### src/rtl/pipe_dff_chain.sv
// Stallable WIDTH x DEPTH register pipeline with a matching valid bit and a registered occupancy count.
// Define DFF_CHAIN_TAP_EN to add the tap_sel/tap_q/tap_valid combinational stage read port.
module pipe_dff_chain #(
  parameter int unsigned WIDTH = 8,
  parameter int unsigned DEPTH = 4,
  localparam int unsigned OCC_W = $clog2(DEPTH + 1),
  localparam int unsigned TAP_W = (DEPTH > 1) ? $clog2(DEPTH) : 1
) (
  input  logic             clk,
  input  logic             rst_n,
  input  logic             en,
  input  logic             clr,
  input  logic [WIDTH-1:0] d,
  input  logic             d_valid,
  output logic [WIDTH-1:0] q,
  output logic             q_valid,
`ifdef DFF_CHAIN_TAP_EN
  input  logic [TAP_W-1:0] tap_sel,
  output logic [WIDTH-1:0] tap_q,
  output logic             tap_valid,
`endif
  output logic [OCC_W-1:0] occ
);

  logic [WIDTH-1:0] stage_q [DEPTH];
  logic [WIDTH-1:0] stage_d [DEPTH];
  logic [DEPTH-1:0] vld_q;
  logic [DEPTH-1:0] vld_d;
  logic [OCC_W-1:0] occ_q;
  logic [OCC_W-1:0] occ_d;

  always_comb begin
    stage_d = stage_q;
    vld_d   = vld_q;
    occ_d   = occ_q;
    if (clr) begin
      for (int unsigned i = 0; i < DEPTH; i++) begin
        stage_d[i] = '0;
      end
      vld_d = '0;
      occ_d = '0;
    end else if (en) begin
      stage_d[0] = d;
      vld_d[0]   = d_valid;
      for (int unsigned i = 1; i < DEPTH; i++) begin
        stage_d[i] = stage_q[i-1];
        vld_d[i]   = vld_q[i-1];
      end
      // occ never exceeds DEPTH, so the wrap-free OCC_W arithmetic is exact
      occ_d = occ_q + OCC_W'(d_valid) - OCC_W'(vld_q[DEPTH-1]);
    end
  end

  always_ff @(posedge clk or negedge rst_n) begin
    if (!rst_n) begin
      for (int unsigned i = 0; i < DEPTH; i++) begin
        stage_q[i] <= '0;
      end
      vld_q <= '0;
      occ_q <= '0;
    end else begin
      for (int unsigned i = 0; i < DEPTH; i++) begin
        stage_q[i] <= stage_d[i];
      end
      vld_q <= vld_d;
      occ_q <= occ_d;
    end
  end

  assign q       = stage_q[DEPTH-1];
  assign q_valid = vld_q[DEPTH-1];
  assign occ     = occ_q;

`ifdef DFF_CHAIN_TAP_EN
  // Compare-and-select keeps out-of-range selects at zero for any DEPTH.
  always_comb begin
    tap_q     = '0;
    tap_valid = 1'b0;
    for (int unsigned i = 0; i < DEPTH; i++) begin
      if (tap_sel == TAP_W'(i)) begin
        tap_q     = stage_q[i];
        tap_valid = vld_q[i];
      end
    end
  end
`endif

endmodule
### config.mk
export PLATFORM = asap7
export DESIGN_NAME = pipe_dff_chain
export DESIGN_NICKNAME = d
export VERILOG_FILES = /design/src/rtl/pipe_dff_chain.sv
export SDC_FILE = /design/constraint.sdc
export NUM_CORES = 1
export LEC_CHECK = 0
export BUFFER_PORTS_ARGS = -buffer_cell BUFx2_ASAP7_75t_R
export CORE_AREA = 2 2 11.7 11.9
export CORNER = WC
export DETAILED_ROUTE_END_ITERATION = 6
export DIE_AREA = 0 0 13.7 13.9
export GPL_TIMING_DRIVEN = 0
export SYNTH_ARGS = -nofsm -noshare
export SYNTH_HDL_FRONTEND = slang
export SYNTH_SLANG_ARGS = --single-unit
### constraint.sdc
# times in ps, capacitances in fF
create_clock -name clk -period 470 [get_ports clk]
set_clock_uncertainty 15 [all_clocks]
set_input_delay 117.5 -clock clk [delete_from_list [all_inputs] [get_ports clk]]
set_output_delay 117.5 -clock clk [all_outputs]
set_load 1 [all_outputs]
==> summary.md, run 1 <==
| Metric | Value |
|---|---|
| Critical R2R Launch | `occ[0]$_DFFE_PN0P_` |
| Simple-gate share of the synthesized area | `0.116` |
| Mapped Avg Cell Area | `around 0.15 sq um` |
| Compound-Gate Fraction of Synth Area | `0.153` |
| Detail Route Antenna Nets | `0` |
| Total GRT Usage | `0.0314` |
| DR DRC count | `0` |
| Power Density | `3890 nW/um^2` |
| Worst-case hold slack | `64.2 ps` |
| Post-synthesis adder-cell area fraction | `0.00659` |
| Critical path launch point type | `flip-flop` |
| Number of port buffers | `23` |
| XOR/XNOR Fraction of Synth Area | `0.0155` |
| Yosys cell types | `18` |
| Post-synthesis sequential area ratio | `0.477` |
| Post-placement setup slack | `~43 ps` |
| Die W | `roughly 14 microns` |
| MaxCap Viol Count | `0` |
| DR vias/cell | `slightly below 5` |
| DRT Pass-1 Iters | `2` |
| Setup ws final | `~41 ps` |
| Hold Path Class | `in -> async` |
| RSZ-0062 raised after global routing | `no` |
| Largest net degree at the start of global routing | `40` |
| Setup TNS | `0 ps` |
| Routed WL | `467 microns` |
| DR vias | `1,719` |
| Core Footprint | `93.4 sq um` |
| Arrival @ worst endpoint | `472 ps` |
| Status | `complete, no violations` |
| Crit-path max FO | `5` |
| FF+latch count, synth | `39` |
| Main combinational cell family by area after synthesis | `buffers and inverters` |
| Syn. warnings | `1` |
| Worst-Skew Late Latency | `between 70 and 80 ps` |
| Cell Area, Placed | `between 30 and 40 sq um` |
| 1st-iter DRT viols | `between 40 and 50` |
| Fin crit share | `0.913` |
| CTS buffer count | `5` |
| DR WL/cell | `1.35 microns` |
| Synth Instances | `slightly above 200` |
| Crit Path Class | `reg -> reg` |
| Die Footprint | `190 sq um` |
| Cts repair resizes | `0` |
| Maximum root-to-sink buffer count | `2` |
| VDD IR-drop max | `1110 uV` |
| # IOs | `25` |
| Vias in the first global route | `1,637` |
| Max_slew headroom | `0.172` |
| Starting density of the core | `0.331` |
| Final hold viol count | `0` |
| Finish-stage setup viols | `0` |
| Final min period | `429 ps` |
| Slew @ Worst Pin | `~260 ps` |
| F_max | `roughly 2.3 GHz` |
| Reg2Reg Depth | `6` |
| Final slew viol count | `0` |
| Hold Buf Count CTS | `0` |
| HPWL after DPL | `354 microns` |
| First-pass GRT wire length | `779 microns` |
| Clock transition at the registers of the reported paths | `~53 ps` |
| Net count, final | `288` |
| Worst r2r dst | `occ[1]$_DFFE_PN0P_` |
| Filler cells | `486` |
| N_diodes | `0` |
| Share of post-route cells with drive strength above 1 | `0.480` |
| Mapped cell area | `roughly 31 sq um` |
| Die Span Y | `13.9 microns` |
| Reg-to-reg setup timing slack | `41 ps` |
| WP data required | `513 ps` |
| CTS tree | `done` |
| Worst Setup End Kind | `flip-flop` |
| Post-layout util | `0.398` |
| GR Overflow Total | `0` |
| Clock Root Buffer | `BUFx2` |
| GPL Wtd Cong | `0.524` |
| FP Rows | `36` |
| Static Leak | `381 nW` |
| Fin area | `37.2 sq um` |
| # Post-CTS Setup Buffers | `0` |
| H-Tree Depth | `2` |
| Area Overhead vs Synth | `20.2%` |
| CTS sink count | `39` |
[cells by family (layout without fill, tap and decap cells)]
group | after synthesis | after routing
adder cells (fa/ha/maj) | 1 | 1
buffers and inverters | 80 | 111
other | 1 | 39
AND/OR/NAND/NOR | 41 | 41
XOR/XNOR | 3 | 3
flip-flops | 39 | 39
AO/OA/AOI/OAI | 41 | 41
[cell usage in the layout (no fill, tap or decap), types with 2 or more instances in the layout]
cell and count:
AND3x1 2, AOI21x1 2, BUFx12f 4, BUFx2 57, BUFx3 12, BUFx6f 11
DFFASRHQNx1 39, INVx1 22, NAND2x1 38, OA211x2 37, OA21x2 2, TIEHIx1 39
XNOR2x2 2
[synth_stat cells]
cell type	n	area, sq um
DFFASRHQNx1	39	14.8
NAND2x1	38	3.32
OA211x2	37	4.32
BUFx2	29	2.11
INVx1	22	0.962
BUFx3	12	1.05
BUFx6f	11	1.60
BUFx12f	4	1.05
AND3x1	2	0.175
AOI21x1	2	0.233
OA21x2	2	0.204
XNOR2x2	2	0.321
AND2x2	1	0.0875
BUFx4f	1	0.117
FAx1	1	0.204
INVx13	1	0.219
TIEHIx1	1	0.0437
XOR2x2	1	0.160
[stage by stage]
stage	power, W	instances
2_1_floorplan	0.0000936	244
3_3_place_gp	0.000100	339
3_5_place_dp	0.000101	339
4_1_cts	0.000147	347
5_1_grt	0.000151	347
6_report	0.000145	347
[layer usage]
metal	wire length, microns	track usage
M2	207	0.0682
M3	216	0.0613
M4	28	0.0140
M5	14	0.00970
M6	0	0
M7	0	0
[flip-flops by register name (all words and copies together) (netlist names)]
signal   flops
stage_q     24
vld_q        4
q            8
occ          3
[power breakdown]
part	internal [W]	switching (W)	total, W
Clock	0.0000218	0.0000241	0.0000459
Sequential	0.0000579	0.00000349	0.0000615
Combinational	0.0000213	0.0000157	0.0000372
[worst max-delay path by stage]
| stage | slack, ps | depth (start not counted) | from | to |
|---|---|---|---|---|
| after floorplan | 61 | 6 | occ[0]$_DFFE_PN0P_ | occ[1]$_DFFE_PN0P_ |
| after global placement | 50 | 6 | occ[0]$_DFFE_PN0P_ | occ[1]$_DFFE_PN0P_ |
| after detailed placement | 43 | 6 | occ[0]$_DFFE_PN0P_ | occ[1]$_DFFE_PN0P_ |
| after CTS | 39 | 6 | occ[0]$_DFFE_PN0P_ | occ[1]$_DFFE_PN0P_ |
| after global routing | 29 | 6 | occ[0]$_DFFE_PN0P_ | occ[1]$_DFFE_PN0P_ |
| final | 41 | 6 | occ[0]$_DFFE_PN0P_ | occ[1]$_DFFE_PN0P_ |
[worst max-delay path, cell delays in order (launching register included)]
cell and delay [ps]:
DFFASRHQNx1 132, XOR2x2 67, AND2x2 32, FAx1 69
NAND2x1 28, OA211x2 41, BUFx3 24
[layout make-up]
type / instances / area, sq um / share of cell area
timing repair buffer: 23 / 1.68 / 0.0450
inverter: 23 / 1.18 / 0.0317
clock inverter: 1 / 0.0729 / 0.00196
tap: 72 / 2.10 / 0.0564
multi-input combinational: 86 / 9.03 / 0.242
buffer: 57 / 5.93 / 0.159
sequential: 39 / 14.8 / 0.397
clock buffer: 7 / 0.744 / 0.0200
tie: 39 / 1.71 / 0.0458
Power figures use the tool's default switching activity.
==> run 2, diff against run 1 <==
clock period = 360 ps   (was 470 ps; I/O delays follow)
==> summary.md, run 2 (synthesis results as in run 1) <==
| Metric | Value |
|---|---|
| Status | `finished with violations` |
| Failing checks | `negative setup slack` |
| VDD IR-drop max | `1480 uV (+33%)` |
| Busiest grt layer | `M2` |
| Final hold viol count | `0 (unchanged)` |
| Total GRT Usage | `0.0324 (+0.000962)` |
| Reg2Reg Depth | `7 (+1)` |
| Hold Path Class | `in -> async` |
| First-pass GRT wire length | `796 microns (+2.2%)` |
| Reg-to-reg setup timing slack | `-19 ps (-60 ps)` |
| Core Footprint | `93.4 sq um (unchanged)` |
| Power Density | `5030 nW/um^2 (+30%)` |
| Number of port buffers | `23 (unchanged)` |
| N_diodes | `0 (unchanged)` |
| Slew @ Worst Pin | `255 ps (-10.1 ps)` |
| Area Overhead vs Synth | `22.8%` |
| Overall Power | `0.000191 W (+32%)` |
| M4 Track Usage GR | `0.0114 (-0.00264)` |
| CTS tree | `done` |
| M3 GRT Util | `0.0637 (+0.00235)` |
| Final min period | `379 ps (-50.5 ps)` |
| # IOs | `25 (unchanged)` |
| Switching Fraction | `0.300 (+0.000423)` |
| Die W | `13.7 microns (unchanged)` |
| Arrival @ worst endpoint | `417 ps (-55 ps)` |
| Critical R2R Launch | `vld_q[3]$_DFFE_PN0P_` |
| Largest net degree at the start of global routing | `40 (unchanged)` |
| Share of post-route cells with drive strength above 1 | `0.502 (+0.0218)` |
| Non-Filler Instances | `355 (+2.3%)` |
| Crit Path Class | `reg -> reg` |
| M4 wire len | `22 microns (-21%)` |
| Max_slew headroom | `0.204 (+0.0315)` |
| Worst-Skew Late Latency | `79 ps (about the same)` |
| MaxCap Viol Count | `0 (unchanged)` |
| DR vias/cell | `4.98 (+0.53%)` |
| DR DRC count | `0 (unchanged)` |
| Final slew viol count | `0 (unchanged)` |
| CTS sink count | `39 (unchanged)` |
| Clock Root Buffer | `BUFx2` |
| Fin area | `38.0 sq um (+2.2%)` |
| Crit-path max FO | `3 (-2)` |
| Net count, final | `296 (+2.8%)` |
| F_max | `2.64 GHz (+13%)` |
| Most frequent cells in the layout | `61 x BUFx2, 39 x DFFASRHQNx1, 39 x TIEHIx1, 38 x NAND2x1, 37 x OA211x2` |
| Internal power | `0.000134 W (+32%)` |
| Worst Setup End Kind | `flip-flop` |
| DR vias | `1,768 (+2.9%)` |
| Die Footprint | `190 sq um (unchanged)` |
| GPL Wtd Cong | `0.521 (-0.53%)` |
| Clock transition at the registers of the reported paths | `53 ps (about the same)` |
| Static Leak | `400 nW (+4.9%)` |
| M3 routed WL | `228 microns (+5.6%)` |
| Worst r2r dst | `occ[2]$_DFFE_PN0P_` |
| Setup ws final | `-18.6 ps (-59.5 ps)` |
| Maximum root-to-sink buffer count | `2 (unchanged)` |
| Leading cell type in the layout, fill and taps excluded | `BUFx2` |
| GRT M2 Usage | `0.0705 (+0.00236)` |
| 1st-iter DRT viols | `43 (-2.3%)` |
| Detail Route Antenna Nets | `0 (unchanged)` |
| DRT Pass-1 Iters | `3 (+1)` |
| Vias in the first global route | `1,635 (-0.12%)` |
| RSZ-0062 raised after global routing | `yes` |
| WP data required | `398 ps (-115 ps)` |
| Die Span Y | `13.9 microns (unchanged)` |
| H-Tree Depth | `2 (unchanged)` |
| Cell Area, Placed | `36.5 sq um (+0.16%)` |
| CTS buffer count | `5 (unchanged)` |
| Starting density of the core | `0.331 (unchanged)` |
| Largest reg by FF count | `stage_q` |
| Critical path launch point type | `flip-flop` |
| HPWL after DPL | `349 microns (-1.5%)` |
| Clock network power share | `0.314 (-0.003)` |
| Post-Place Cells | `339 (unchanged)` |
| Fin crit share | `1.05 (+0.139)` |
| Post-placement setup slack | `-54.3 ps (-97.4 ps)` |
| DR WL/cell | `1.34 microns (-0.58%)` |
| Worst-case hold slack | `36.7 ps (-27.5 ps)` |
| WL M2 | `208 microns (+0.48%)` |
| Finish-stage setup viols | `4 (+4)` |
| GR Overflow Total | `0 (unchanged)` |
| Max FFs per register | `24 (unchanged)` |
| Routed WL | `475 microns (+1.7%)` |
| Comb power frac | `0.271 (+0.013)` |
| Sw power | `0.0000574 W (+33%)` |
| FP Rows | `36 (unchanged)` |
| Seq pwr share | `0.415 (-0.010)` |
-- run 2: worst max path at each step --
| stage | from | to | slack, ps |
|---|---|---|---|
| final | vld_q[3]$_DFFE_PN0P_ | occ[2]$_DFFE_PN0P_ | -19 |
| after floorplan | occ[0]$_DFFE_PN0P_ | occ[1]$_DFFE_PN0P_ | -39 |
| after global routing | vld_q[3]$_DFFE_PN0P_ | occ[2]$_DFFE_PN0P_ | -28 |
| after detailed placement | occ[0]$_DFFE_PN0P_ | occ[1]$_DFFE_PN0P_ | -54 |
| after global placement | occ[0]$_DFFE_PN0P_ | occ[1]$_DFFE_PN0P_ | -49 |
| after CTS | occ[0]$_DFFE_PN0P_ | occ[0] | -18 |
-- run 2: per-layer routing --
| layer | up-vias | share of wire |
|---|---|---|
| M1 | 727 | - |
| M2 | 967 | 0.44 |
| M3 | 60 | 0.48 |
| M4 | 14 | 0.046 |
| M5 | 0 | 0.032 |
| M6 | 0 | 0 |
| M7 | - | 0 |
-- run 2: layout make-up --
cell class | instances | area, sq um
inverters | 23 | 1.22
well taps | 72 | 2.10
multi-input cells | 86 | 9.08
clock inverters | 1 | 0.0729
clock buffers | 7 | 0.744
flip-flops and latches | 39 | 14.8
repair buffers | 40 | 3.05
tie cells | 39 | 1.71
fillers | 503 | 55.4
plain buffers | 48 | 5.26
-- run 2: what timing repair did --
item	CTS	global route
setup buffers	13	4
hold buffers	0	0
pin swaps	4	2
resized for setup	5	2
hold endpoints to repair	0	0
endpoints found under the setup margin	13	11
-- run 2: worst max-delay path, stage by stage (launching register included) --
cell and delay, ps:
DFFASRHQNx1 108, BUFx3 41, INVx3 15, NAND2x1 20, FAx1 39, XNOR2x2 49, AND3x1 36, OA21x2 31
-- run 2: power groups by stage --
stage           Clock, W  Sequential [W]  Combinational [W]
2_1_floorplan          0       0.0000820          0.0000402
3_5_place_dp           0       0.0000824          0.0000492
5_1_grt        0.0000652       0.0000799          0.0000552
6_report       0.0000601       0.0000795          0.0000518
4_1_cts        0.0000625       0.0000797          0.0000520
3_3_place_gp           0       0.0000823          0.0000490
-- run 2: through the flow --
stage / utilization / setup TNS [ps]
5_1_grt: 0.407 / -102
3_5_place_dp: 0.390 / -102
4_1_cts: 0.407 / -57.9
3_3_place_gp: 0.390 / -92.6
2_1_floorplan: - / -74.7
6_report: 0.407 / -46.8
==> run 3, diff against run 2 <==
RECOVER_POWER = 100   (was not set)
==> summary.md, run 3 (synthesis results as in run 1) <==
| Metric | Value |
|---|---|
| Status | `finished with violations` |
| Failing checks | `negative setup slack` |
| Static Leak | `369 nW (-7.8%)` |
| GR Overflow Total | `0 (unchanged)` |
| Critical path launch point type | `flip-flop` |
| CTS buffer count | `5 (unchanged)` |
| Most frequent cells in the layout | `77 x BUFx2, 39 x DFFASRHQNx1, 39 x TIEHIx1, 38 x NAND2x1, 37 x OA211x2` |
| VDD IR-drop max | `1470 uV (-0.64%)` |
| Worst-case hold slack | `36.6 ps (-0.0362 ps)` |
| Hold Path Class | `in -> async` |
| Critical R2R Launch | `vld_q[3]$_DFFE_PN0P_` |
| F_max | `2.65 GHz (+0.31%)` |
| Overall Power | `0.000189 W (-1.4%)` |
| DRT Pass-1 Iters | `3 (unchanged)` |
| WL M2 | `209 microns (+0.48%)` |
| RSZ-0062 raised after global routing | `yes` |
| # IOs | `25 (unchanged)` |
| Reg-to-reg setup timing slack | `-17 ps (about the same)` |
| Highest metal used | `M5` |
| Share of post-route cells with drive strength above 1 | `0.502 (unchanged)` |
| M4 wire len | `23 microns (+4.5%)` |
| Net count, final | `296 (unchanged)` |
| Largest reg by FF count | `stage_q` |
| DR vias/cell | `5.02 (+0.79%)` |
| H-Tree Depth | `2 (unchanged)` |
| Vias in the first global route | `1,635 (unchanged)` |
| Die W | `13.7 microns (unchanged)` |
| HPWL after DPL | `349 microns (unchanged)` |
| Final min period | `377 ps (-1.16 ps)` |
| WP data required | `399 ps (about the same)` |
| M3 routed WL | `229 microns (+0.44%)` |
| First-pass GRT wire length | `796 microns (unchanged)` |
| Crit-path max FO | `3 (unchanged)` |
| MaxCap Viol Count | `0 (unchanged)` |
| Arrival @ worst endpoint | `416 ps (about the same)` |
| Final hold viol count | `0 (unchanged)` |
| Power Density | `5070 nW/um^2 (+0.65%)` |
| Area Overhead vs Synth | `20.3%` |
| CTS tree | `done` |
| DR DRC count | `0 (unchanged)` |
| Hold Buf Count CTS | `0 (unchanged)` |
| Starting density of the core | `0.331 (unchanged)` |
| Number of port buffers | `23 (unchanged)` |
| Fin crit share | `1.05 (-0.00323)` |
| Worst r2r dst | `occ[2]$_DFFE_PN0P_` |
| Clock transition at the registers of the reported paths | `55 ps (about the same)` |
| 1st-iter DRT viols | `42 (-2.3%)` |
| Reg2Reg Depth | `7 (unchanged)` |
| Leading cell type in the layout, fill and taps excluded | `BUFx2` |
| N_diodes | `0 (unchanged)` |
| FP Rows | `36 (unchanged)` |
| Worst Setup End Kind | `flip-flop` |
| Total GRT Usage | `0.0324 (unchanged)` |
| Routed WL | `478 microns (+0.63%)` |
| Finish-stage setup viols | `4 (unchanged)` |
| DR WL/cell | `1.35 microns (+0.63%)` |
| Core Footprint | `93.4 sq um (unchanged)` |
| Slew @ Worst Pin | `255 ps (+0.0247 ps)` |
| Max FFs per register | `24 (unchanged)` |
| Detail Route Antenna Nets | `0 (unchanged)` |
| Post-layout util | `0.399 (-0.00811)` |
| Final slew viol count | `0 (unchanged)` |
| Largest net degree at the start of global routing | `40 (unchanged)` |
| CTS sink count | `39 (unchanged)` |
| DR vias | `1,782 (+0.79%)` |
| Maximum root-to-sink buffer count | `2 (unchanged)` |
| Die Span Y | `13.9 microns (unchanged)` |
| Die Footprint | `190 sq um (unchanged)` |
| Clock Root Buffer | `BUFx2` |
| GPL Wtd Cong | `0.521 (unchanged)` |
| Worst-Skew Late Latency | `79 ps (about the same)` |
| Crit Path Class | `reg -> reg` |
| Max_slew headroom | `0.204 (about the same)` |
| Setup ws final | `-17.5 ps (+1.16 ps)` |
## run 3: layout make-up
| type | instances | area, sq um |
|---|---|---|
| fill | 516 | 56.2 |
| sequential | 39 | 14.8 |
| multi-input combinational | 86 | 9.08 |
| buffer | 48 | 4.51 |
| timing repair buffer | 40 | 3.05 |
| tap | 72 | 2.10 |
| tie | 39 | 1.71 |
| inverter | 23 | 1.22 |
| clock buffer | 7 | 0.744 |
| clock inverter | 1 | 0.0729 |
## run 3: metal layers
metal	global-route usage	up-vias
M1	-	727
M2	0.0705	977
M3	0.0637	64
M4	0.0114	14
M5	0.0122	0
M6	0	0
M7	0	-
## run 3: power by group
group	switching [W]	internal, W
Combinational	0.0000215	0.0000273
Sequential	0.00000385	0.0000756
Clock	0.0000318	0.0000285
Total	0.0000571	0.000131
## run 3: critical path: stages (launching register included)
cell         delay [ps]
DFFASRHQNx1         107
BUFx3                41
INVx3                15
NAND2x1              20
FAx1                 39
XNOR2x2              49
AND3x1               36
OA21x2               31
## run 3: timing repair
| action | in CTS | in global routing |
|---|---|---|
| resized for setup | 5 | 2 |
| cloned | 0 | 0 |
| setup buffers | 13 | 4 |
| pin swaps | 4 | 2 |
| setup endpoints to repair | 13 | 11 |
## run 3: through the flow
stage / setup WS, ps / cell area [sq um] / std cells / setup TNS [ps]
final: -17.5 / 37.3 / 355 / -45.2
after floorplan: -38.7 / 32.7 / 244 / -74.7
after global placement: -49.1 / 36.5 / 339 / -92.6
after detailed placement: -54.3 / 36.5 / 339 / -102
after CTS: -18.5 / 38.1 / 356 / -57.9
after global routing: -28.5 / 37.3 / 355 / -102
## run 3: worst max-delay path by stage
stage / slack, ps / start / endpoint / depth (start not counted)
after floorplan: -39 / occ[0]$_DFFE_PN0P_ / occ[1]$_DFFE_PN0P_ / 6
after global placement: -49 / occ[0]$_DFFE_PN0P_ / occ[1]$_DFFE_PN0P_ / 6
after detailed placement: -54 / occ[0]$_DFFE_PN0P_ / occ[1]$_DFFE_PN0P_ / 6
after CTS: -18 / occ[0]$_DFFE_PN0P_ / occ[0] / 3
after global routing: -28 / vld_q[3]$_DFFE_PN0P_ / occ[2]$_DFFE_PN0P_ / 7
final: -17 / vld_q[3]$_DFFE_PN0P_ / occ[2]$_DFFE_PN0P_ / 7
